Note: the PDK is modified. The flow below ran on IHP SG13G2 with a modified .lib file, in which the cells' delays, pin capacitances and power were randomly rescaled. The results are therefore not those of the original IHP SG13G2. The other PDK files (.lef, .gds, wire RC) are unchanged.

<file path="src/rtl/coletor_pin_pkg.sv">
// coletor_pin_pkg: shared pinPac_t type, key codes and digit-shift helpers for the PIN collector
package coletor_pin_pkg;
  typedef struct packed {
    logic       status;
    logic [3:0] digit1;
    logic [3:0] digit2;
    logic [3:0] digit3;
    logic [3:0] digit4;
  } pinPac_t;
  localparam logic [3:0] KEY_BACKSPACE = 4'hA;
  localparam logic [3:0] KEY_ENTER     = 4'hB;
  localparam logic [3:0] DIGIT_BLANK   = 4'hE;
  localparam pinPac_t    PIN_BLANK     = {1'b0, {4{DIGIT_BLANK}}};
  typedef enum logic [2:0] {
    ST_IDLE     = 3'd0,
    ST_COLLECT  = 3'd1,
    ST_SEND     = 3'd2,
    ST_COOLDOWN = 3'd3
  } state_t;
  // Newest digit enters at digit4, oldest falls out of digit1.
  function automatic pinPac_t pin_push(pinPac_t p, logic [3:0] d);
    return '{status: 1'b0, digit1: p.digit2, digit2: p.digit3, digit3: p.digit4, digit4: d};
  endfunction
  // Backspace drops digit4 and refills digit1 with the blank marker.
  function automatic pinPac_t pin_pop(pinPac_t p);
    return '{status: 1'b0, digit1: DIGIT_BLANK, digit2: p.digit1, digit3: p.digit2, digit4: p.digit3};
  endfunction
endpackage

</file>
<file path="src/rtl/coletor_pin_if.sv">
// coletor_pin_if: keypad inputs and pinPac_t outputs of the PIN collector
interface coletor_pin_if;
  import coletor_pin_pkg::*;
  logic       enable;
  logic       key_valid;
  logic [3:0] key_code;
  pinPac_t    pin_out;
  logic [2:0] digit_count;
  logic       entry_error;
  modport master (
    input  enable, key_valid, key_code,
    output pin_out, digit_count, entry_error
  );
  modport slave (
    output enable, key_valid, key_code,
    input  pin_out, digit_count, entry_error
  );
endinterface

</file>
<file path="src/rtl/coletor_pin_contador_timeout.sv">
// contador_timeout: down-counter that pulses o_expire N cycles after i_clear drops
module contador_timeout #(
  parameter int unsigned N = 16
) (
  input  logic clk,
  input  logic rst,
  input  logic i_clear,
  output logic o_expire
);
  localparam int unsigned W = (N > 1) ? $clog2(N) : 1;
  logic [W-1:0] r_cnt;
  // Reload while cleared, then count down and park at zero.
  always_ff @(posedge clk or posedge rst)
    if (rst) r_cnt <= W'(N - 1);
    else if (i_clear) r_cnt <= W'(N - 1);
    else if (r_cnt != '0) r_cnt <= r_cnt - W'(1);
  assign o_expire = !i_clear && r_cnt == '0;
endmodule

</file>
<file path="src/rtl/coletor_pin.sv">
// coletor_pin: collects keypad digits into a 4-digit PIN and sends it on pinPac_t with a one-cycle status pulse
module coletor_pin
  import coletor_pin_pkg::*;
#(
  parameter int unsigned TIMEOUT_CYCLES  = 50_000_000,
  parameter int unsigned COOLDOWN_CYCLES = 16
) (
  input logic           clk,
  input logic           rst,
  coletor_pin_if.master bus
);
  state_t     r_state, w_next;
  pinPac_t    r_pin, w_pin;
  logic [2:0] r_count, w_count;
  logic       r_error, w_error;
  logic       w_digit, w_bksp, w_enter, w_tmo, w_cd_done;
  assign w_digit = bus.key_valid && bus.key_code <= 4'd9;
  assign w_bksp  = bus.key_valid && bus.key_code == KEY_BACKSPACE;
  assign w_enter = bus.key_valid && bus.key_code == KEY_ENTER;
  // The accepting key cycle is cycle 0, so expiry lands in idle cycle TIMEOUT_CYCLES-1
  // and a key arriving in that same cycle wins because it holds the counter cleared.
  contador_timeout #(.N(TIMEOUT_CYCLES - 1)) u_timeout (
    .clk      (clk),
    .rst      (rst),
    .i_clear  (r_state != ST_COLLECT || w_digit || w_bksp),
    .o_expire (w_tmo)
  );
  contador_timeout #(.N(COOLDOWN_CYCLES)) u_cooldown (
    .clk      (clk),
    .rst      (rst),
    .i_clear  (r_state != ST_COOLDOWN),
    .o_expire (w_cd_done)
  );
  // State register.
  always_ff @(posedge clk or posedge rst)
    if (rst) r_state <= ST_IDLE;
    else r_state <= w_next;
  // Next-state logic; SEND always completes regardless of enable.
  always_comb begin
    w_next = ST_IDLE;
    case (r_state)
      ST_IDLE:     w_next = bus.enable && w_digit ? ST_COLLECT : ST_IDLE;
      ST_COLLECT:  w_next = !bus.enable ? ST_IDLE :
                            w_digit     ? ST_COLLECT :
                            w_bksp      ? (r_count == 3'd1 ? ST_IDLE : ST_COLLECT) :
                            w_enter     ? (r_count == 3'd4 ? ST_SEND : ST_IDLE) :
                            w_tmo       ? ST_IDLE : ST_COLLECT;
      ST_SEND:     w_next = ST_COOLDOWN;
      ST_COOLDOWN: w_next = !bus.enable || w_cd_done ? ST_IDLE : ST_COOLDOWN;
      default:     w_next = ST_IDLE;
    endcase
  end
  // Next values of the registered outputs; status is high only when entering SEND.
  always_comb begin
    w_pin   = PIN_BLANK;
    w_count = 3'd0;
    w_error = 1'b0;
    case (r_state)
      ST_IDLE: begin
        w_pin   = bus.enable && w_digit ? pin_push(PIN_BLANK, bus.key_code) : PIN_BLANK;
        w_count = bus.enable && w_digit ? 3'd1 : 3'd0;
      end
      ST_COLLECT: begin
        if (!bus.enable) begin
          w_pin   = PIN_BLANK;
        end else if (w_digit) begin
          w_pin   = pin_push(r_pin, bus.key_code);
          w_count = r_count == 3'd4 ? 3'd4 : r_count + 3'd1;
        end else if (w_bksp) begin
          w_pin   = pin_pop(r_pin);
          w_count = r_count - 3'd1;
        end else if (w_enter) begin
          w_pin        = r_count == 3'd4 ? r_pin : PIN_BLANK;
          w_pin.status = r_count == 3'd4;
          w_count      = r_count == 3'd4 ? r_count : 3'd0;
          w_error      = r_count != 3'd4;
        end else if (w_tmo) begin
          w_error = 1'b1;
        end else begin
          w_pin   = r_pin;
          w_count = r_count;
        end
      end
      default: begin
        w_pin = PIN_BLANK;
      end
    endcase
  end
  // Output registers.
  always_ff @(posedge clk or posedge rst)
    if (rst) begin
      r_pin   <= PIN_BLANK;
      r_count <= 3'd0;
      r_error <= 1'b0;
    end else begin
      r_pin   <= w_pin;
      r_count <= w_count;
      r_error <= w_error;
    end
  assign bus.pin_out     = r_pin;
  assign bus.digit_count = r_count;
  assign bus.entry_error = r_error;
endmodule

</file>
<file path="src/flat_wrapper.sv">
// flat-port wrapper written by rule: the top's interface ports become plain ports
module coletor_pin_flat import coletor_pin_pkg::*;
#(
  parameter int unsigned TIMEOUT_CYCLES  = 50_000_000,
  parameter int unsigned COOLDOWN_CYCLES = 16
)
  (clk, rst, bus_enable, bus_key_valid, bus_key_code, bus_pin_out, bus_digit_count, bus_entry_error);
  coletor_pin_if bus_i ();
  input logic clk;
  input logic rst;
  input wire logic [$bits(bus_i.enable)-1:0] bus_enable;
  input wire logic [$bits(bus_i.key_valid)-1:0] bus_key_valid;
  input wire logic [$bits(bus_i.key_code)-1:0] bus_key_code;
  output wire logic [$bits(bus_i.pin_out)-1:0] bus_pin_out;
  output wire logic [$bits(bus_i.digit_count)-1:0] bus_digit_count;
  output wire logic [$bits(bus_i.entry_error)-1:0] bus_entry_error;
  assign bus_i.enable = bus_enable;
  assign bus_i.key_valid = bus_key_valid;
  assign bus_i.key_code = bus_key_code;
  assign bus_pin_out = bus_i.pin_out;
  assign bus_digit_count = bus_i.digit_count;
  assign bus_entry_error = bus_i.entry_error;
  coletor_pin #(.TIMEOUT_CYCLES(TIMEOUT_CYCLES), .COOLDOWN_CYCLES(COOLDOWN_CYCLES)) u_core (.clk(clk), .rst(rst), .bus(bus_i));
endmodule
</file>
<file path="config.mk">
export PLATFORM = ihp-sg13g2
export DESIGN_NAME = coletor_pin_flat
export DESIGN_NICKNAME = d
export VERILOG_FILES = /design/src/rtl/coletor_pin_pkg.sv /design/src/rtl/coletor_pin_if.sv /design/src/rtl/coletor_pin_contador_timeout.sv /design/src/rtl/coletor_pin.sv /design/src/flat_wrapper.sv
export SDC_FILE = /design/constraint.sdc
export NUM_CORES = 1
export LEC_CHECK = 0
export BUFFER_PORTS_ARGS = -buffer_cell sg13g2_buf_2
export CAP_MARGIN = 0
export CORE_MARGIN = 25
export CORE_UTILIZATION = 28
export CTS_BUF_LIST = sg13g2_buf_16
export DETAILED_ROUTE_END_ITERATION = 16
export GPL_TIMING_DRIVEN = 0
export LIB_FILES = /design/modified/sg13g2_stdcell_typ_1p20V_25C.lib
export PLACE_DENSITY = 0.54
export SYNTH_ARGS = -nofsm -noshare
export SYNTH_HDL_FRONTEND = slang
export SYNTH_SLANG_ARGS = --single-unit
</file>
<file path="constraint.sdc">
create_clock -name clk -period 1.2 [get_ports clk]
set_input_delay 0.12 -clock clk [delete_from_list [all_inputs] [get_ports clk]]
set_output_delay 0.12 -clock clk [all_outputs]
set_load 0.02 [all_outputs]
</file>
<file path="ihp-sg13g2_excerpts/config.mk">
# Excerpt of ihp-sg13g2/config.mk
# A value set with ?= is a default, which the design's own settings replace.
export DONT_USE_CELLS += \
sg13g2_lgcp_1 \
sg13g2_sighold \
sg13g2_slgcp_1 \
sg13g2_dfrbp_2
export IO_PLACER_V ?= Metal2
export IO_PLACER_H ?= Metal3
export CORE_MARGIN ?= 17.5
export PLACE_DENSITY ?= 0.65
export MIN_ROUTING_LAYER    ?= Metal2
export MAX_ROUTING_LAYER    ?= Metal5
</file>
<file path="ihp-sg13g2_excerpts/tech.lef">
# Excerpt of ihp-sg13g2/lef/sg13g2_tech.lef
LAYER Metal2
  TYPE ROUTING ;
  DIRECTION VERTICAL ;
  PITCH 0.48 ;
  WIDTH 0.20 ;
END Metal2
LAYER Metal3
  TYPE ROUTING ;
  DIRECTION HORIZONTAL ;
  PITCH 0.42 ;
  WIDTH 0.20 ;
END Metal3
LAYER Metal4
  TYPE ROUTING ;
  DIRECTION VERTICAL ;
  PITCH 0.48 ;
  WIDTH 0.20 ;
END Metal4
LAYER Metal5
  TYPE ROUTING ;
  DIRECTION HORIZONTAL ;
  PITCH 0.42 ;
  WIDTH 0.20 ;
END Metal5
# Excerpt of ihp-sg13g2/lef/sg13g2_stdcell.lef
SITE CoreSite
  CLASS CORE ;
  SIZE 0.48 BY 3.78 ;
END CoreSite
</file>
<file path="ihp-sg13g2_excerpts/setRC.tcl">
# Excerpt of ihp-sg13g2/setRC.tcl
# Resistance in kohm and capacitance in pF, per um of wire. Final timing uses extracted values instead.
set_layer_rc -layer Metal2 -resistance 2.53519E-03 -capacitance 1.69121E-04
set_layer_rc -layer Metal3 -resistance 1.54329E-03 -capacitance 1.82832E-04
set_layer_rc -layer Metal4 -resistance 6.31424E-04 -capacitance 1.66454E-04
set_layer_rc -layer Metal5 -resistance 6.84051E-04 -capacitance 8.57431E-05
set_wire_rc -signal -resistance 2.07259E-03 -capacitance 1.73072E-04
set_wire_rc -clock -resistance 2.48603E-03 -capacitance 1.44812E-04
</file>
<file path="ihp-sg13g2_excerpts/modified/cells.lib">
/* modified .lib (not the original values) */
/* An excerpt, not the whole library; the values are the modified ones that the flow read. It holds,
   for a selection of cell families, the type with the most total area after synthesis (run 1). It
   also covers part of the worst setup path after layout (run 1). Delay tables are given for some
   arcs of that path, cut to the rows and columns near its slews and loads. The other tables are
   samples, cut to their first index points. Everything else is left out. */
/* /design/modified/sg13g2_stdcell_typ_1p20V_25C.lib (modified) */
library (sg13g2_stdcell_typ_1p20V_25C) {
  delay_model : table_lookup;
  capacitive_load_unit (1,pf);
  leakage_power_unit : "1pW";
  time_unit : "1ns";
  voltage_unit : "1V";
  nom_voltage : 1.2;
  power_lut_template (POWER_7x7ds1) {
    variable_1 : input_transition_time;
    variable_2 : total_output_net_capacitance;
  }
  lu_table_template (TIMING_DELAY_7x7ds1) {
    variable_1 : input_net_transition;
    variable_2 : total_output_net_capacitance;
  }
  power_lut_template (passive_POWER_7x1ds1) {
    variable_1 : input_transition_time;
  }
  cell (sg13g2_a21oi_1) {
    area : 9.072;
    cell_leakage_power : 170.571;
    pin (Y) {
      direction : "output";
      function : "!((A1*A2)+B1)";
      timing () {
        related_pin : "A1";
        timing_sense : negative_unate;
        timing_type : combinational;
        cell_rise (TIMING_DELAY_7x7ds1) {
          index_1 ("0.0186, 0.0966, 0.174");
          index_2 ("0.001, 0.0234");
          values ( \
            "0.0445647, 0.169768", \
            "0.0690154, 0.200604", \
            "0.0823998, 0.226529" \
          );
        }
      }
      internal_power () {
        related_pin : "B1";
        rise_power (POWER_7x7ds1) {
          index_1 ("0.0186, 0.0966, 0.174");
          index_2 ("0.001, 0.0234");
          values ( \
            "0.00156539, 0.00187772", \
            "0.0015239, 0.00170401", \
            "0.0016314, 0.00165057" \
          );
        }
      }
    }
    pin (A1) {
      direction : "input";
      capacitance : 0.00352629;
    }
    pin (A2) {
      direction : "input";
      capacitance : 0.0035679;
    }
    pin (B1) {
      direction : "input";
      capacitance : 0.0033676;
    }
  }
  cell (sg13g2_and2_1) {
    area : 9.072;
    cell_leakage_power : 161.004;
    pin (X) {
      direction : "output";
      function : "(A*B)";
    }
    pin (A) {
      direction : "input";
      capacitance : 0.00213575;
    }
    pin (B) {
      direction : "input";
      capacitance : 0.00213034;
    }
  }
  cell (sg13g2_and4_1) {
    area : 14.5152;
    pin (X) {
      direction : "output";
      function : "(A*B*C*D)";
      timing () {
        related_pin : "A";
        timing_sense : positive_unate;
        timing_type : combinational;
        cell_rise (TIMING_DELAY_7x7ds1) {
          index_1 ("0.0186, 0.0966");
          index_2 ("0.001, 0.0234");
          values ( \
            "0.116059, 0.200583", \
            "0.146737, 0.231961" \
          );
        }
      }
    }
    pin (A) {
      direction : "input";
      capacitance : 0.00199061;
    }
    pin (B) {
      direction : "input";
      capacitance : 0.00209646;
    }
    pin (C) {
      direction : "input";
      capacitance : 0.0020926;
    }
    pin (D) {
      direction : "input";
      capacitance : 0.00209929;
    }
  }
  cell (sg13g2_buf_1) {
    area : 7.2576;
    cell_leakage_power : 242.697;
    pin (X) {
      direction : "output";
      function : "A";
    }
    pin (A) {
      direction : "input";
      capacitance : 0.00212759;
    }
  }
  cell (sg13g2_buf_2) {
    area : 9.072;
    pin (X) {
      direction : "output";
      function : "A";
      timing () {
        related_pin : "A";
        timing_sense : positive_unate;
        timing_type : combinational;
        cell_rise (TIMING_DELAY_7x7ds1) {
          index_1 ("0.0186, 0.0966, 0.174, 0.3294");
          index_2 ("0.001, 0.0468, 0.078");
          values ( \
            "0.0549469, 0.123678, 0.166568", \
            "0.0916382, 0.161429, 0.204271", \
            "0.115378, 0.18662, 0.229529", \
            "0.149736, 0.225123, 0.267332" \
          );
        }
      }
    }
    pin (A) {
      direction : "input";
      capacitance : 0.0024621;
    }
  }
  cell (sg13g2_dfrbpq_1) {
    area : 48.9888;
    cell_leakage_power : 1174.19;
    pin (Q) {
      direction : "output";
      function : "IQ";
    }
    pin (CLK) {
      direction : "input";
      capacitance : 0.00299125;
      internal_power () {
        rise_power (passive_POWER_7x1ds1) {
          index_1 ("0.0186, 0.0966");
          values ( \
            "0.00706995, 0.00682272" \
          );
        }
      }
    }
    pin (D) {
      direction : "input";
      capacitance : 0.00153319;
    }
    pin (RESET_B) {
      direction : "input";
      capacitance : 0.00549359;
    }
    ff (IQ,IQN) {
      clear : "RESET_B'";
      clocked_on : "CLK";
      next_state : "D";
    }
  }
  cell (sg13g2_dfrbpq_2) {
    area : 50.8032;
    pin (Q) {
      direction : "output";
      function : "IQ";
      timing () {
        related_pin : "CLK";
        timing_sense : non_unate;
        timing_type : rising_edge;
        cell_fall (TIMING_DELAY_7x7ds1) {
          index_1 ("0.0186, 0.0966, 0.174");
          index_2 ("0.001, 0.0468, 0.078");
          values ( \
            "0.116757, 0.160418, 0.18496", \
            "0.143061, 0.186672, 0.21124", \
            "0.160782, 0.204389, 0.228959" \
          );
        }
      }
    }
    pin (CLK) {
      direction : "input";
      capacitance : 0.00300138;
    }
    pin (D) {
      direction : "input";
      capacitance : 0.00153714;
    }
    pin (RESET_B) {
      direction : "input";
      capacitance : 0.00554118;
    }
    ff (IQ,IQN) {
      clear : "RESET_B'";
      clocked_on : "CLK";
      next_state : "D";
    }
  }
  cell (sg13g2_inv_1) {
    area : 5.4432;
    cell_leakage_power : 102.065;
    pin (Y) {
      direction : "output";
      function : "!(A)";
      timing () {
        related_pin : "A";
        timing_sense : negative_unate;
        timing_type : combinational;
        cell_rise (TIMING_DELAY_7x7ds1) {
          index_1 ("0.0186, 0.0966");
          index_2 ("0.001, 0.0234, 0.039");
          values ( \
            "0.0215929, 0.0891417, 0.134544", \
            "0.0418251, 0.133748, 0.180959" \
          );
        }
      }
    }
    pin (A) {
      direction : "input";
      capacitance : 0.00217926;
    }
  }
  cell (sg13g2_mux2_1) {
    area : 18.144;
    cell_leakage_power : 367.045;
    pin (X) {
      direction : "output";
      function : "(!S*A0)+(S*A1)";
      timing () {
        related_pin : "A0";
        timing_sense : positive_unate;
        timing_type : combinational;
        cell_rise (TIMING_DELAY_7x7ds1) {
          index_1 ("0.0186, 0.0966, 0.174");
          index_2 ("0.001, 0.0234");
          values ( \
            "0.0567666, 0.107509", \
            "0.0822841, 0.133266", \
            "0.0996486, 0.151272" \
          );
        }
      }
    }
    pin (A0) {
      direction : "input";
      capacitance : 0.00311422;
    }
    pin (A1) {
      direction : "input";
      capacitance : 0.00323076;
    }
    pin (S) {
      direction : "input";
      capacitance : 0.00565635;
    }
  }
  cell (sg13g2_nand2_1) {
    area : 7.2576;
    cell_leakage_power : 160.054;
    pin (Y) {
      direction : "output";
      function : "!(A*B)";
      timing () {
        related_pin : "A";
        timing_sense : negative_unate;
        timing_type : combinational;
        cell_rise (TIMING_DELAY_7x7ds1) {
          index_1 ("0.0186, 0.0966");
          index_2 ("0.001, 0.0234");
          values ( \
            "0.0229452, 0.0877289", \
            "0.0441427, 0.130808" \
          );
        }
      }
    }
    pin (A) {
      direction : "input";
      capacitance : 0.00308795;
    }
    pin (B) {
      direction : "input";
      capacitance : 0.00318659;
    }
  }
  cell (sg13g2_nor2b_1) {
    area : 9.072;
    cell_leakage_power : 274.844;
    pin (Y) {
      direction : "output";
      function : "!(A+!B_N)";
    }
    pin (A) {
      direction : "input";
      capacitance : 0.00283578;
    }
    pin (B_N) {
      direction : "input";
      capacitance : 0.00219795;
    }
  }
  cell (sg13g2_nor3_2) {
    area : 16.3296;
    pin (Y) {
      direction : "output";
      function : "!(A+B+C)";
      timing () {
        related_pin : "C";
        timing_sense : negative_unate;
        timing_type : combinational;
        cell_rise (TIMING_DELAY_7x7ds1) {
          index_1 ("0.0966, 0.174");
          index_2 ("0.001, 0.0468");
          values ( \
            "0.086214, 0.35072", \
            "0.103901, 0.388676" \
          );
        }
      }
    }
    pin (A) {
      direction : "input";
      capacitance : 0.0055869;
    }
    pin (B) {
      direction : "input";
      capacitance : 0.00557925;
    }
    pin (C) {
      direction : "input";
      capacitance : 0.00540469;
    }
  }
  cell (sg13g2_o21ai_1) {
    area : 9.072;
    cell_leakage_power : 189.96;
    pin (Y) {
      direction : "output";
      function : "!((A1+A2)*B1)";
      timing () {
        related_pin : "A1";
        timing_sense : negative_unate;
        timing_type : combinational;
        cell_rise (TIMING_DELAY_7x7ds1) {
          index_1 ("0.0186, 0.0966, 0.174");
          index_2 ("0.001, 0.0234");
          values ( \
            "0.0521364, 0.174429", \
            "0.0743717, 0.199705", \
            "0.0888295, 0.221337" \
          );
        }
      }
      internal_power () {
        related_pin : "B1";
        rise_power (POWER_7x7ds1) {
          index_1 ("0.0186, 0.0966, 0.174");
          index_2 ("0.001, 0.0234");
          values ( \
            "0.00141543, 0.00184466", \
            "0.00128725, 0.0016474", \
            "0.00141118, 0.0015265" \
          );
        }
      }
    }
    pin (A1) {
      direction : "input";
      capacitance : 0.00300068;
    }
    pin (A2) {
      direction : "input";
      capacitance : 0.00297313;
    }
    pin (B1) {
      direction : "input";
      capacitance : 0.00285657;
    }
  }
  cell (sg13g2_or2_2) {
    area : 10.8864;
    pin (X) {
      direction : "output";
      function : "(A+B)";
      timing () {
        related_pin : "A";
        timing_sense : positive_unate;
        timing_type : combinational;
        cell_fall (TIMING_DELAY_7x7ds1) {
          index_1 ("0.0186, 0.0966");
          index_2 ("0.001, 0.0468");
          values ( \
            "0.151917, 0.250763", \
            "0.190544, 0.290047" \
          );
        }
      }
    }
    pin (A) {
      direction : "input";
      capacitance : 0.0027017;
    }
    pin (B) {
      direction : "input";
      capacitance : 0.00251199;
    }
  }
  cell (sg13g2_or3_1) {
    area : 12.7008;
    cell_leakage_power : 235.311;
    pin (X) {
      direction : "output";
      function : "(A+B+C)";
    }
    pin (A) {
      direction : "input";
      capacitance : 0.00285365;
    }
    pin (B) {
      direction : "input";
      capacitance : 0.00278039;
    }
    pin (C) {
      direction : "input";
      capacitance : 0.00264339;
    }
  }
  cell (sg13g2_xnor2_1) {
    area : 14.5152;
    cell_leakage_power : 323.313;
    pin (Y) {
      direction : "output";
      function : "!(A^B)";
      timing () {
        related_pin : "A";
        timing_sense : non_unate;
        timing_type : combinational;
        cell_rise (TIMING_DELAY_7x7ds1) {
          index_1 ("0.0186, 0.0966");
          index_2 ("0.001, 0.0234, 0.039");
          values ( \
            "0.0679951, 0.233019, 0.345434", \
            "0.102422, 0.273229, 0.386099" \
          );
        }
      }
    }
    pin (A) {
      direction : "input";
      capacitance : 0.00562179;
    }
    pin (B) {
      direction : "input";
      capacitance : 0.00508831;
    }
  }
}
</file>
Results with the modified .lib:
======== Word level (Yosys, flattened, before mapping) ========
Index checks and enable logic that the tools add are counted.
cells by class
  add/sub/neg operators ................... 4
  multiply operators ...................... 0
  div/mod/pow operators ................... 0
  magnitude comparators ................... 1
  equality and inequality tests ........... 12
  shifts and indexed selects .............. 0
  muxes and demuxes ....................... 36
  bitwise logic cells ..................... 0
  reduce and logical (&&, ||, !) cells .... 20
operator list
  cell                   count
  $mux 17                5
  $mux 26                2
  $pmux 17 s2            1
  $mux 3                 11
  $logic_not 26->1       1
  $reduce_bool 26->1     1
  $sub 26x1->26 const B  1
  $mux 16                1
  $mux 4                 3
  $pmux 3 s4             1
  $mux 1                 9
  $eq 4x4->1 const B     2
  $eq 3x1->1 const B     2
  $eq 3x2->1 const B     2
  $logic_and 1x1->1      6
  $ne 6x2->1 const B     1
  $ne 6x4->1 const B     1
  $pmux 3 s2             1
  $le 4x4->1 const B     1
  $logic_not 4->1        1
  $mux 2                 2
  $reduce_bool 2->1      2
  $reduce_bool 4->1      1
  $sub 4x1->4 const B    1
  10 further kinds       14
storage, ports and cells
  register bits ........................... 54
  bits in latches ......................... 0
  bits in writable memories ............... 0
  ROM bits ................................ 0
  output and inout port bits .............. 21
  logic and storage cells ................. 83
  memories ................................ 0

======== Logic depth before layout (Yosys ltp) ========
Gate-level depths: netlist (run 1).
  depth in word-level cells ............... 12
  gate-level depth with buffers ........... 7
  depth with buffers taken out ............ 5

======== By module ========
Synthesis (run 1) repeated with hierarchy kept, for this count alone.
unflattened totals
  cells, all modules ...................... 315
  area, all modules ....................... 5014.3 µm²
modules (own cells, without submodules)
  module                                 instances  cells each  area each (µm²)  sequential area each (µm²)
  contador_timeout at u_core.u_timeout   1          148         2449.4           1273.7
  coletor_pin                            1          148         2216.5           1126.7
  contador_timeout at u_core.u_cooldown  1          19          348.4            196.0

======== Worst setup path after synthesis (run 1) ========
Ideal clock, no wire load.
  path kind ............................... reg2reg
  start ................................... register u_core.u_timeout.r_cnt[7]
  end ..................................... register u_core.r_error, in the netlist u_core.bus.entry_error
  setup time .............................. 0.086 ns
  arrival ................................. 1.122 ns
  setup slack ............................. -0.008 ns
  stages on the path, launching flop included .. 7
  buffers on the path ..................... 1
  period minus slack after synthesis ...... 1.208 ns
  cell sequence ........................... dfrbpq_1 > or2_2 > nor4_2 > nand4_1 > buf_4 > o21ai_1 > nor2b_1
between the ends
  word-level cells in the longest chain between the ends .. 8
RTL lines
  what                    RTL line                            text
  from (decl)             coletor_pin_contador_timeout.sv:11  logic [W-1:0] r_cnt;
  from (signal assigned)  coletor_pin_contador_timeout.sv:14  if (rst) r_cnt <= W'(N - 1);
  from (signal assigned)  coletor_pin_contador_timeout.sv:15  else if (i_clear) r_cnt <= W'(N - 1);
  from (signal assigned)  coletor_pin_contador_timeout.sv:16  else if (r_cnt != '0) r_cnt <= r_cnt - W'(1);
  $logic_not 26->1        coletor_pin_contador_timeout.sv:17  assign o_expire = !i_clear && r_cnt == '0;
  $logic_and 1x1->1       coletor_pin_contador_timeout.sv:17
  $mux 1                  coletor_pin.sv:77                   end else if (w_tmo) begin
  $mux 1                  coletor_pin.sv:72                   end else if (w_enter) begin
  $mux 1                  coletor_pin.sv:69                   end else if (w_bksp) begin
  $mux 1                  coletor_pin.sv:66                   end else if (w_digit) begin
  $mux 1                  coletor_pin.sv:64                   if (!bus.enable) begin
  $mux 1                  coletor_pin.sv:58                   case (r_state)
  net u_core.w_error      coletor_pin.sv:15                   logic r_error, w_error;
  to (signal assigned)    coletor_pin.sv:98                   r_error <= w_error;
  to (decl)               coletor_pin.sv:15
The timed path passes the listed nets, and every way through them passes these cells.
A chain may end at the register's enable or synchronous reset.

======== Worst setup path after layout (run 1) ========
  start ................................... register u_core.u_timeout.r_cnt[8]
  end ..................................... register u_core.u_timeout.r_cnt[23]
between the ends
  word-level cells in the longest chain between the ends .. 3
  elaborated cells on any way between the ends .. 5
RTL lines
  what           RTL line
  $sub 26x1->26  coletor_pin_contador_timeout.sv:16
  $mux 26        coletor_pin_contador_timeout.sv:16
  $mux 26        coletor_pin_contador_timeout.sv:15
Parallel ways exist; a longest one is shown, timed or not. The select of a mux whose other input is x is not followed.

======== Cells and area after synthesis (run 1), for the excerpt's cell types ========
instances and area
  cell type         count  total area (µm²)
  dfrbpq_1          53     2596.4
  o21ai_1           36     326.6
  a21oi_1           28     254.0
  nand2_1           24     174.2
  inv_1             27     147.0
  nor2b_1           14     127.0
  and2_1            11     99.8
  mux2_1            5      90.7
  and4_1            6      87.1
  xnor2_1           5      72.6
  nor3_2            4      65.3
  or3_1             5      63.5
  buf_1             7      50.8
  or2_2             2      21.8
  other types (18)  91     992.2
  all cells         318    5169.0

======== Slew, load and delay along the final worst setup path (run 1) ========
Loads are pin plus wire capacitance. Wire resistance can move a delay away from a plain table lookup.
start of the path
  path kind ............................... reg2reg
  launch clock arrival .................... 0.1573 ns
arc by arc
  cell type  timing arc  transitions  input wire delay (ns)  input slew (ns)  fanout  output load (pF)  cell delay (ns)  arrival at the output (ns)
  dfrbpq_2   CLK->Q      rise->fall   0.0000                 0.0226           2       0.0085            0.1252           0.2825
  or2_2      A->X        fall->fall   0.0001                 0.0190           2       0.0183            0.1893           0.4719
  buf_8      A->X        fall->fall   0.0002                 0.0680           3       0.0190            0.0910           0.5631
  or4_1      A->X        fall->fall   0.0002                 0.0236           3       0.0172            0.3157           0.8791
  nor3_2     C->Y        fall->rise   0.0002                 0.1122           1       0.0040            0.1071           0.9864
  buf_2      A->X        rise->rise   0.0000                 0.1103           6       0.0302            0.1401           1.1265
  and4_1     A->X        rise->rise   0.0008                 0.0711           1       0.0078            0.1626           1.2899
  nor3_2     C->Y        rise->fall   0.0001                 0.0574           1       0.0030            0.0440           1.3340
end of the path
  arrival ................................. 1.3341 ns
  required time ........................... 1.2755 ns
  setup slack ............................. -0.0586 ns

Results with the modified .lib:
==> results.py, run 1 <==
metrics = {
    "critical_path": {
        "path_max_fanout": 6,
        "r2r-end": "u_core.u_timeout.r_cnt[23]",
        "crit_path_max_incr_delay_ps": 320,
        "worstSetupStartpointType": "register",
        "r2r.worst_path.cells": 7,
        "crit_chain": "or2_2 -> buf_8 -> or4_1 -> nor3_2 -> buf_2 -> and4_1 -> nor3_2",
        "worstPathArrival_ps": 1330,
        "critPathBufInv": 2,
        "r2r_start": "u_core.u_timeout.r_cnt[8]",
        "crit_path_frequent_cell": "nor3_2",
        "critPathTopFamily": "simple AND/OR/NAND/NOR gates",
        "worstPathRequired_ps": 1280,
        "endpoint_kind": "register",
        "critPathKind": "register to register",
        "worstSetupPathDepth": 7,
        "ff2ff_setup_slack_ps": -60,
        "crit_path_top_delay_cell": "or4_1",
    },
    "status": {
        "failed_checks": "negative setup slack",
        "status": "complete, but fails checks",
    },
    "die": {
        "coreArea_um2": 17900,
        "dieArea_um2": 34500,
        "die_y_um": 186,
        "core.rowCount": 35,
        "io_pins": 29,
        "initial_utilization": 0.289,
        "die_w_um": 186,
        "num_tap_cells": 0,
    },
    "cts": {
        "clockBufferDepth": 2,
        "ctsRootBufferMaster": "buf_16",
        "cts_sinks": 53,
        "insertion_delay_ps": 160,
        "path_clk_slew_ps": 20,
        "cts_buffers": 9,
        "cts_tree": "done",
        "hold_buffers": 0,
        "cts_max_level": 3,
    },
    "sta": {
        "drv_fanout": 0,
        "timing.final.crit_share": 1.05,
        "finalClockSkew_ps": 2.04,
        "slew_headroom": 0.896,
        "setup_slack_ps": -58.5,
        "setup_viol": 10,
        "tightestPinTransition_ps": 261,
        "hold_viol_final": 0,
        "slew_viol_final": 0,
        "clock.fmax_mhz": 795,
        "grt_setup_unrepaired": "true",
        "period_needed_ps": 1260,
    },
    "hold_path": {
        "hp-start": "bus_key_code[0]",
        "holdPathStages": 3,
        "hold_class": "primary input to register",
        "whs_endpoint": "u_core.bus.pin_out[0]",
    },
    "cells_and_area": {
        "area_growth_pct": 27.5,
        "stdcell_area_um2": 6590,
        "nFillCells": 1151,
        "drive_gt1_frac": 0.251,
        "antenna_cells": 0,
        "nNetsFinal": 418,
        "stdcell_count": 411,
    },
    "yosys": {
        "yosys.cell_types.count": 32,
        "yosysWarnings": 1,
        "synth.yosys.seq_area_share": 0.502,
        "syn_area_um2": 5170,
        "ys.flop_type": "dfrbpq_1",
        "ys_seq_elements": 53,
        "syn_nets": 326,
        "synth_common_cells": "dfrbpq_1, o21ai_1, a21oi_1",
        "syn_avg_cell_area_um2": 16.3,
        "synthTopCellsByArea": "dfrbpq_1, o21ai_1, a21oi_1",
        "post-synth-top-area-cell": "dfrbpq_1",
        "netlist_instances": 318,
        "synth_most_common_cell": "dfrbpq_1",
        "synth_top_area_share": 0.502,
    },
    "power": {
        "powerDensity_nw_per_um2": 479,
        "finalPower_mw": 3.16,
        "seq_power_share": 0.499,
        "combPwrFrac": 0.061,
        "switchingPower_uw": 679,
        "leakagePower_nw": 1140,
        "ir_worst_vdd_v": 0.00926,
        "clockPowerShare": 0.439,
        "sw_frac_of_total": 0.215,
        "internal_power_mw": 2.48,
    },
    "route": {
        "drc_errors": 0,
        "ant_nets": 0,
        "routedWlPerCell_um": 25.9,
        "firstDrtPassIters": 4,
        "wl_metal2_um": 5550,
        "drt_iter0_drc": 65,
        "viasPerCell": 6.15,
        "route.metal4.wl_um": 178,
        "routed_wl_um": 10600,
        "via_count": 2526,
        "dr_wl_metal3_um": 4910,
    },
    "place": {
        "dp_cells": 361,
        "port_buffers": 28,
        "post-dp-hpwl_um": 7590,
        "place.gp.congestion": 0.491,
        "dpl-instance-area_um2": 5530,
    },
    "grt": {
        "antenna_found_initial": 0,
        "overflow": 0,
        "grt_pass1_vias": 2625,
        "grt_start_max_net_pins": 9,
        "gr-usage-all-layers": 0.0426,
        "grt_first_pass_wirelength_um": 16600,
    },
    "flow_run": {
        "cap_violations": 0,
    },
}
[power groups by stage]
| stage | logic [mW] | registers (mW) | clock network [mW] |
|---|---|---|---|
| floorplan | 0.102 | 1.59 | 0 |
| global placement | 0.163 | 1.59 | 0 |
| detailed placement | 0.173 | 1.59 | 0 |
| CTS | 0.182 | 1.58 | 1.42 |
| global route | 0.217 | 1.58 | 1.47 |
| finish | 0.194 | 1.58 | 1.39 |
[worst min-delay path: stages]
cell     delay, ps
buf_2           80
a22oi_1         60
o21ai_1         40
[through the flow]
stage | util | setup WS [ps] | hold WS, ps | TNS, ps
after floorplan | - | 1.50 | 196 | 0
after global placement | 0.303 | -271 | 209 | -7330
after detailed placement | 0.309 | -465 | 212 | -10750
after CTS | 0.351 | -67.8 | 166 | -334
after global routing | 0.368 | -125 | 181 | -2860
final | 0.368 | -58.5 | 174 | -300
[worst max-delay path by stage]
stage / startpoint / to
floorplan: u_core.u_timeout.r_cnt[8] / u_core.bus.entry_error
global placement: u_core.u_timeout.r_cnt[7] / u_core.bus.pin_out[11]
detailed placement: u_core.u_timeout.r_cnt[13] / u_core.bus.pin_out[8]
CTS: u_core.u_timeout.r_cnt[8] / u_core.u_timeout.r_cnt[7]
global route: u_core.u_timeout.r_cnt[8] / u_core.u_timeout.r_cnt[7]
finish: u_core.u_timeout.r_cnt[8] / u_core.u_timeout.r_cnt[23]
[sequential cells by signal, summed over array words and instances (netlist names)]
signal,cells
u_core.bus.digit_count,3
u_core.bus.entry_error,1
u_core.bus.pin_out,17
u_core.r_state,2
u_core.u_cooldown.r_cnt,4
u_core.u_timeout.r_cnt,26
[placed cells by master (no fill, tap or decap), types with 7 or more instances in the layout]
cell	n
nor3_2	10
dfrbpq_1	48
nor2b_1	10
a21oi_2	9
buf_16	12
inv_1	29
buf_2	41
a21o_1	10
nor2_1	7
nand2b_1	13
a22oi_1	7
nor3_1	7
o21ai_1	36
nand3_1	8
and2_1	10
nand2_1	22
a21oi_1	20
buf_1	40
[timing repair]
action,CTS,global route
setup buffers,23,17
resized for setup,26,35
pin swaps,25,29
cloned,0,0
setup endpoints to repair,45,48
[area by class of cell]
class	count	area [um2]	area share
Buffer	10	138	0.0209
Clock buffer	9	408	0.0619
Clock inverter	3	16.3	0.00248
Inverter	27	149	0.0226
Multi-Input combinational cell	228	2470	0.374
Sequential cell	53	2610	0.395
Timing Repair Buffer	81	807	0.122
[per-layer routing]
layer   part of all wire  track usage
Metal4             0.017     0.000656
Metal3              0.46       0.0711
Metal2              0.52        0.102
Metal5                 0            0
[logic make-up after synthesis]
family	Yosys count	synth area share
AO/OA/AOI/OAI	85	0.162
flip-flops	53	0.502
AND/OR/NAND/NOR	132	0.252
XOR/XNOR	6	0.0168
multiplexers	5	0.0176
buffers and inverters	37	0.0484
Note: power is estimated with default switching activity, not from simulation.
==> run 2: changes to the inputs <==
Settings changed: CORE_MARGIN 25 to unset, SKIP_LAST_GASP set to 1.
Results with the modified .lib:
==> run 2 against run 1 <==
Critical endpoint is now u_core.u_timeout.r_cnt[7]. Maximum frequency increased by 0.44%. Clock power about the same. Critical path depth increased by 1. Core utilization decreased by 0.10 points. First-iteration DRC count increased by 120%. Wire length decreased by 0.93%. Largest power group unchanged. Non-clock buffer count unchanged. Clock-buffer cell count unchanged. Worst hold slack improved by 5.4 ps. The run still ends with negative setup slack unresolved. Sequential share of layout area increased by 0.11 points. Register-to-register slack about the same.
==> results.py, run 2 (synthesized netlist as in run 1, its figures left out) <==
metrics = {
    "route": {
        "drc_errors": 0,
        "ant_nets": 0,
        "drt_iter0_drc": 143,
        "viasPerCell": 6.16,
        "routedWlPerCell_um": 25.6,
        "routed_wl_um": 10500,
        "via_count": 2533,
        "firstDrtPassIters": 4,
    },
    "cts": {
        "cts_buffers": 9,
        "ctsRootBufferMaster": "buf_16",
        "cts_sinks": 53,
        "path_clk_slew_ps": 20,
        "cts_max_level": 3,
        "hold_buffers": 0,
        "cts_tree": "done",
        "clockBufferDepth": 2,
        "insertion_delay_ps": 160,
    },
    "sta": {
        "setup_slack_ps": -53.0,
        "tightestPinTransition_ps": 359,
        "slew_viol_final": 0,
        "grt_setup_unrepaired": "true",
        "setup_viol": 28,
        "setup_total_negative_slack_ps": -820,
        "holdWs_ps": 180,
        "timing.final.crit_share": 1.04,
        "hold_viol_final": 0,
        "finalClockSkew_ps": 4.69,
        "clock.fmax_mhz": 798,
        "period_needed_ps": 1250,
        "drv_fanout": 0,
        "slew_headroom": 0.857,
    },
    "critical_path": {
        "crit_path_frequent_cell": "buf_8",
        "crit_path_max_incr_delay_ps": 290,
        "crit_path_top_delay_cell": "or4_1",
        "crit_chain": "or2_2 -> buf_8 -> or4_1 -> nor3_2 -> buf_2 -> buf_8 -> o21ai_1 -> a21oi_1",
        "critPathKind": "register to register",
        "worstPathArrival_ps": 1320,
        "endpoint_kind": "register",
        "path_max_fanout": 4,
        "worstPathRequired_ps": 1270,
        "worstSetupStartpointType": "register",
    },
    "power": {
        "internal_power_mw": 2.48,
        "ir_worst_vdd_v": 0.00556,
        "combPwrFrac": 0.059,
        "clockPowerShare": 0.440,
        "switchingPower_uw": 673,
        "sw_frac_of_total": 0.214,
        "leakagePower_nw": 1140,
        "seq_power_share": 0.501,
        "powerDensity_nw_per_um2": 479,
    },
    "status": {
        "status": "complete, but fails checks",
        "failed_checks": "negative setup slack",
    },
    "die": {
        "die_w_um": 171,
        "core.rowCount": 35,
        "num_tap_cells": 0,
        "dieArea_um2": 29200,
        "coreArea_um2": 17900,
        "die_y_um": 171,
        "io_pins": 29,
        "initial_utilization": 0.289,
    },
    "cells_and_area": {
        "top_register": "u_core.u_timeout.r_cnt",
        "antenna_cells": 0,
        "stdcell_area_um2": 6570,
        "layout_common_cells": "dfrbpq_1, buf_1, buf_2",
        "drive_gt1_frac": 0.231,
        "final_common_cell": "dfrbpq_1",
        "largest_reg_flops": 26,
        "stdcell_count": 411,
        "nNetsFinal": 418,
        "area_growth_pct": 27.2,
    },
    "grt": {
        "antenna_found_initial": 0,
        "overflow": 0,
        "grt_start_max_net_pins": 9,
        "grt_first_pass_wirelength_um": 16600,
        "gr-usage-all-layers": 0.0503,
        "grt_pass1_vias": 2622,
    },
    "hold_path": {
        "hold_class": "primary input to register",
    },
    "place": {
        "dp_cells": 361,
        "dpl-instance-area_um2": 5530,
        "port_buffers": 28,
        "place.gp.congestion": 0.498,
        "post-dp-hpwl_um": 7360,
    },
    "flow_run": {
        "cap_violations": 0,
    },
}
## run 2: timing repair
item,in CTS,in global routing
setup endpoints to repair,45,47
pin swaps,28,28
gates cloned,0,0
setup buffers,23,16
resized for setup,34,21
## run 2: worst paths after layout
check | start | to | slack, ps | cells past startpoint
setup / recovery | u_core.u_timeout.r_cnt[8] | u_core.u_timeout.r_cnt[7] | -50 | 8
hold / removal | bus_key_code[0] | u_core.bus.pin_out[0] | 180 | 3
setup reg to reg | u_core.u_timeout.r_cnt[8] | u_core.u_timeout.r_cnt[7] | -50 | 8
hold reg to reg | u_core.bus.pin_out[9] | u_core.bus.pin_out[13] | 220 | 2
max in group asynchronous | rst | u_core.u_timeout.r_cnt[2] | 220 | 6
min in group asynchronous | rst | u_core.u_timeout.r_cnt[7] | 410 | 4
## run 2: final cells by class
cell class	instances	area, um2
Sequential cell	53	2610
Clock buffer	9	408
Clock inverter	3	16.3
Fill cell	1142	11300
Multi-Input combinational cell	228	2430
Buffer	10	122
Timing Repair Buffer	81	842
Inverter	27	149
## run 2: metal layers
layer	share of wire	vias up	wire, um	track usage
Metal1	-	1340	-	-
Metal2	0.53	1166	5610	0.123
Metal3	0.45	27	4780	0.0825
Metal4	0.014	0	149	0
Metal5	0	-	0	0
## run 2: worst max-delay path, delay by kind of cell, from the launching register on
kind                   cells  cell delay, ps
and+or+nand+nor            3             590
AOI/OAI and AO/OA          2             130
buffers and inverters      3             310
DFF                        1             130
## run 2: metrics by stage
step | util | setup WS [ps] | power (mW)
6_report | 0.367 | -53.0 | 3.15
5_1_grt | 0.367 | -130 | 3.26
4_1_cts | 0.355 | -76.9 | 3.17
3_5_place_dp | 0.309 | -496 | 1.76
3_3_place_gp | 0.303 | -269 | 1.75
2_1_floorplan | - | 1.50 | 1.69
## run 2: power by group through the flow
stage	sequential [mW]	clock (mW)	combinational, mW
2_1_floorplan	1.59	0	0.102
3_3_place_gp	1.59	0	0.161
3_5_place_dp	1.59	0	0.171
4_1_cts	1.58	1.41	0.186
5_1_grt	1.58	1.47	0.210
6_report	1.58	1.39	0.187
==> run 3: changes to the inputs <==
==> constraint.sdc (replaced) <==
create_clock -name clk -period 1.2 [get_ports clk]
set_input_delay 0.06 -clock clk [delete_from_list [all_inputs] [get_ports clk]]
set_output_delay 0.06 -clock clk [all_outputs]
set_load 0.02 [all_outputs]
Results with the modified .lib:
==> run 3 against run 2 <==
Global-route usage shrank 0.062 points. Flip-flop and latch count unchanged. Clock-buffer cell count is the same. Combinational power is 5% higher. Largest cell class unchanged. Clock power is essentially flat. Register-to-register slack got worse by 20 ps. Via count increased by 3.7%. Worst hold slack worse by 59 ps. Clock skew grew 1.7 ps. First-iteration DRC count decreased by 22%. The flow still finishes with violations (negative setup slack). Die area is the same.
==> results.py, run 3 (synthesized netlist as in run 1, its figures left out) <==
metrics = {
    "status": {
        "status": "complete, but fails checks",
        "failed_checks": "negative setup slack",
    },
    "cts": {
        "cts_sinks": 53,
        "clockBufferDepth": 2,
        "insertion_delay_ps": 160,
        "cts_tree": "done",
        "cts_buffers": 9,
        "ctsRootBufferMaster": "buf_16",
        "hold_buffers": 0,
        "cts_max_level": 3,
        "path_clk_slew_ps": 20,
    },
    "route": {
        "ant_nets": 0,
        "wl_metal2_um": 5630,
        "via_count": 2626,
        "dr_wl_metal3_um": 4750,
        "firstDrtPassIters": 4,
        "viasPerCell": 6.40,
        "drt_iter0_drc": 112,
        "routed_wl_um": 10600,
        "route.metal4.wl_um": 242,
        "drc_errors": 0,
        "routedWlPerCell_um": 25.9,
    },
    "cells_and_area": {
        "area_growth_pct": 27.3,
        "layout_common_cells": "dfrbpq_1, buf_1, buf_2",
        "final_common_cell": "dfrbpq_1",
        "drive_gt1_frac": 0.251,
        "nNetsFinal": 417,
        "largest_reg_flops": 26,
        "nFillCells": 1153,
        "top_register": "u_core.u_timeout.r_cnt",
        "antenna_cells": 0,
    },
    "sta": {
        "setup_slack_ps": -73.5,
        "slew_headroom": 0.834,
        "hold_viol_final": 0,
        "grt_setup_unrepaired": "true",
        "period_needed_ps": 1270,
        "finalClockSkew_ps": 6.44,
        "slew_viol_final": 0,
        "setup_total_negative_slack_ps": -1550,
        "drv_fanout": 0,
        "tightestPinTransition_ps": 416,
        "setup_viol": 34,
        "clock.fmax_mhz": 785,
        "timing.final.crit_share": 1.06,
    },
    "flow_run": {
        "cap_violations": 0,
    },
    "die": {
        "io_pins": 29,
        "dieArea_um2": 29200,
        "core.rowCount": 35,
        "die_w_um": 171,
        "num_tap_cells": 0,
        "coreArea_um2": 17900,
        "die_y_um": 171,
        "initial_utilization": 0.289,
    },
    "place": {
        "place.gp.congestion": 0.502,
        "post-dp-hpwl_um": 7160,
        "dp_slack_ps": -459,
        "port_buffers": 28,
    },
    "grt": {
        "gr-usage-all-layers": 0.0497,
        "antenna_found_initial": 0,
        "grt_first_pass_wirelength_um": 16500,
        "grt_pass1_vias": 2613,
        "overflow": 0,
        "grt_start_max_net_pins": 9,
    },
    "power": {
        "switchingPower_uw": 672,
        "seq_power_share": 0.500,
        "powerDensity_nw_per_um2": 479,
        "leakagePower_nw": 1140,
        "internal_power_mw": 2.48,
        "combPwrFrac": 0.062,
        "clockPowerShare": 0.437,
        "ir_worst_vdd_v": 0.00798,
        "sw_frac_of_total": 0.213,
    },
    "critical_path": {
        "crit_path_frequent_cell": "buf_1",
        "crit_chain": "or2_2 -> buf_1 -> nor4_2 -> buf_1 -> and4_2 -> a21oi_2 -> nor3_1",
        "r2r_start": "u_core.u_timeout.r_cnt[8]",
        "worstSetupStartpointType": "register",
        "path_max_fanout": 4,
        "endpoint_kind": "register",
        "worstPathArrival_ps": 1320,
        "critPathKind": "register to register",
        "crit_path_top_delay_cell": "nor4_2",
        "critPathBufInv": 2,
        "ff2ff_setup_slack_ps": -70,
        "critPathLaunch": "u_core.u_timeout.r_cnt[8]",
        "crit_path_max_incr_delay_ps": 230,
        "worstPathRequired_ps": 1250,
        "critPathTopFamily": "simple AND/OR/NAND/NOR gates",
    },
    "hold_path": {
        "hp-start": "bus_key_code[0]",
        "hold_class": "primary input to register",
    },
}
run 3: metrics by stage:
step                instance area [um2]  cells  hold WS [ps]   util  total power [mW]
global placement                   5430    346           211  0.303              1.75
finish                             6580    410           121  0.368              3.15
global route                       6580    410           119  0.368              3.26
detailed placement                 5530    361           211  0.309              1.76
floorplan                          5170    318           160      -              1.69
CTS                                6330    392          98.1  0.353              3.17
run 3: per-layer routing:
metal,vias to the layer above,track usage,share of wire
Metal1,1344,-,-
Metal2,1226,0.120,0.53
Metal3,56,0.0821,0.45
Metal4,0,0,0.023
Metal5,-,0,0
run 3: final timing paths:
check                                                   to  depth (start not counted)
worst max-delay path            u_core.u_timeout.r_cnt[20]                          7
worst min-delay path                 u_core.bus.pin_out[0]                          3
worst max register to register  u_core.u_timeout.r_cnt[20]                          7
worst min register to register      u_core.bus.pin_out[13]                          2
min in group asynchronous        u_core.u_timeout.r_cnt[8]                          4
max in group asynchronous       u_core.u_timeout.r_cnt[17]                          6
run 3: final cells by class:
cell class	count	area, um2	share of cell area
Timing Repair Buffer	80	793	0.120
Sequential cell	53	2610	0.396
Multi-Input combinational cell	228	2460	0.374
Inverter	27	149	0.0226
Clock inverter	3	16.3	0.00248
Clock buffer	9	408	0.0620
Buffer	10	149	0.0226
run 3: timing repair:
item	4_1_cts	5_1_grt
endpoints found under the setup margin	44	48
setup buffers	19	21
resized for setup	34	32
pin swaps	25	23
run 3: power by group through the flow:
stage	clock (mW)	combinational (mW)	sequential, mW
2_1_floorplan	0	0.102	1.59
3_3_place_gp	0	0.162	1.59
3_5_place_dp	0	0.172	1.59
4_1_cts	1.41	0.189	1.58
5_1_grt	1.47	0.218	1.58
6_report	1.38	0.196	1.58
run 3: worst min-delay path, stage by stage:
cell     delay [ps]
buf_2            80
a22oi_1          60
o21ai_1          40
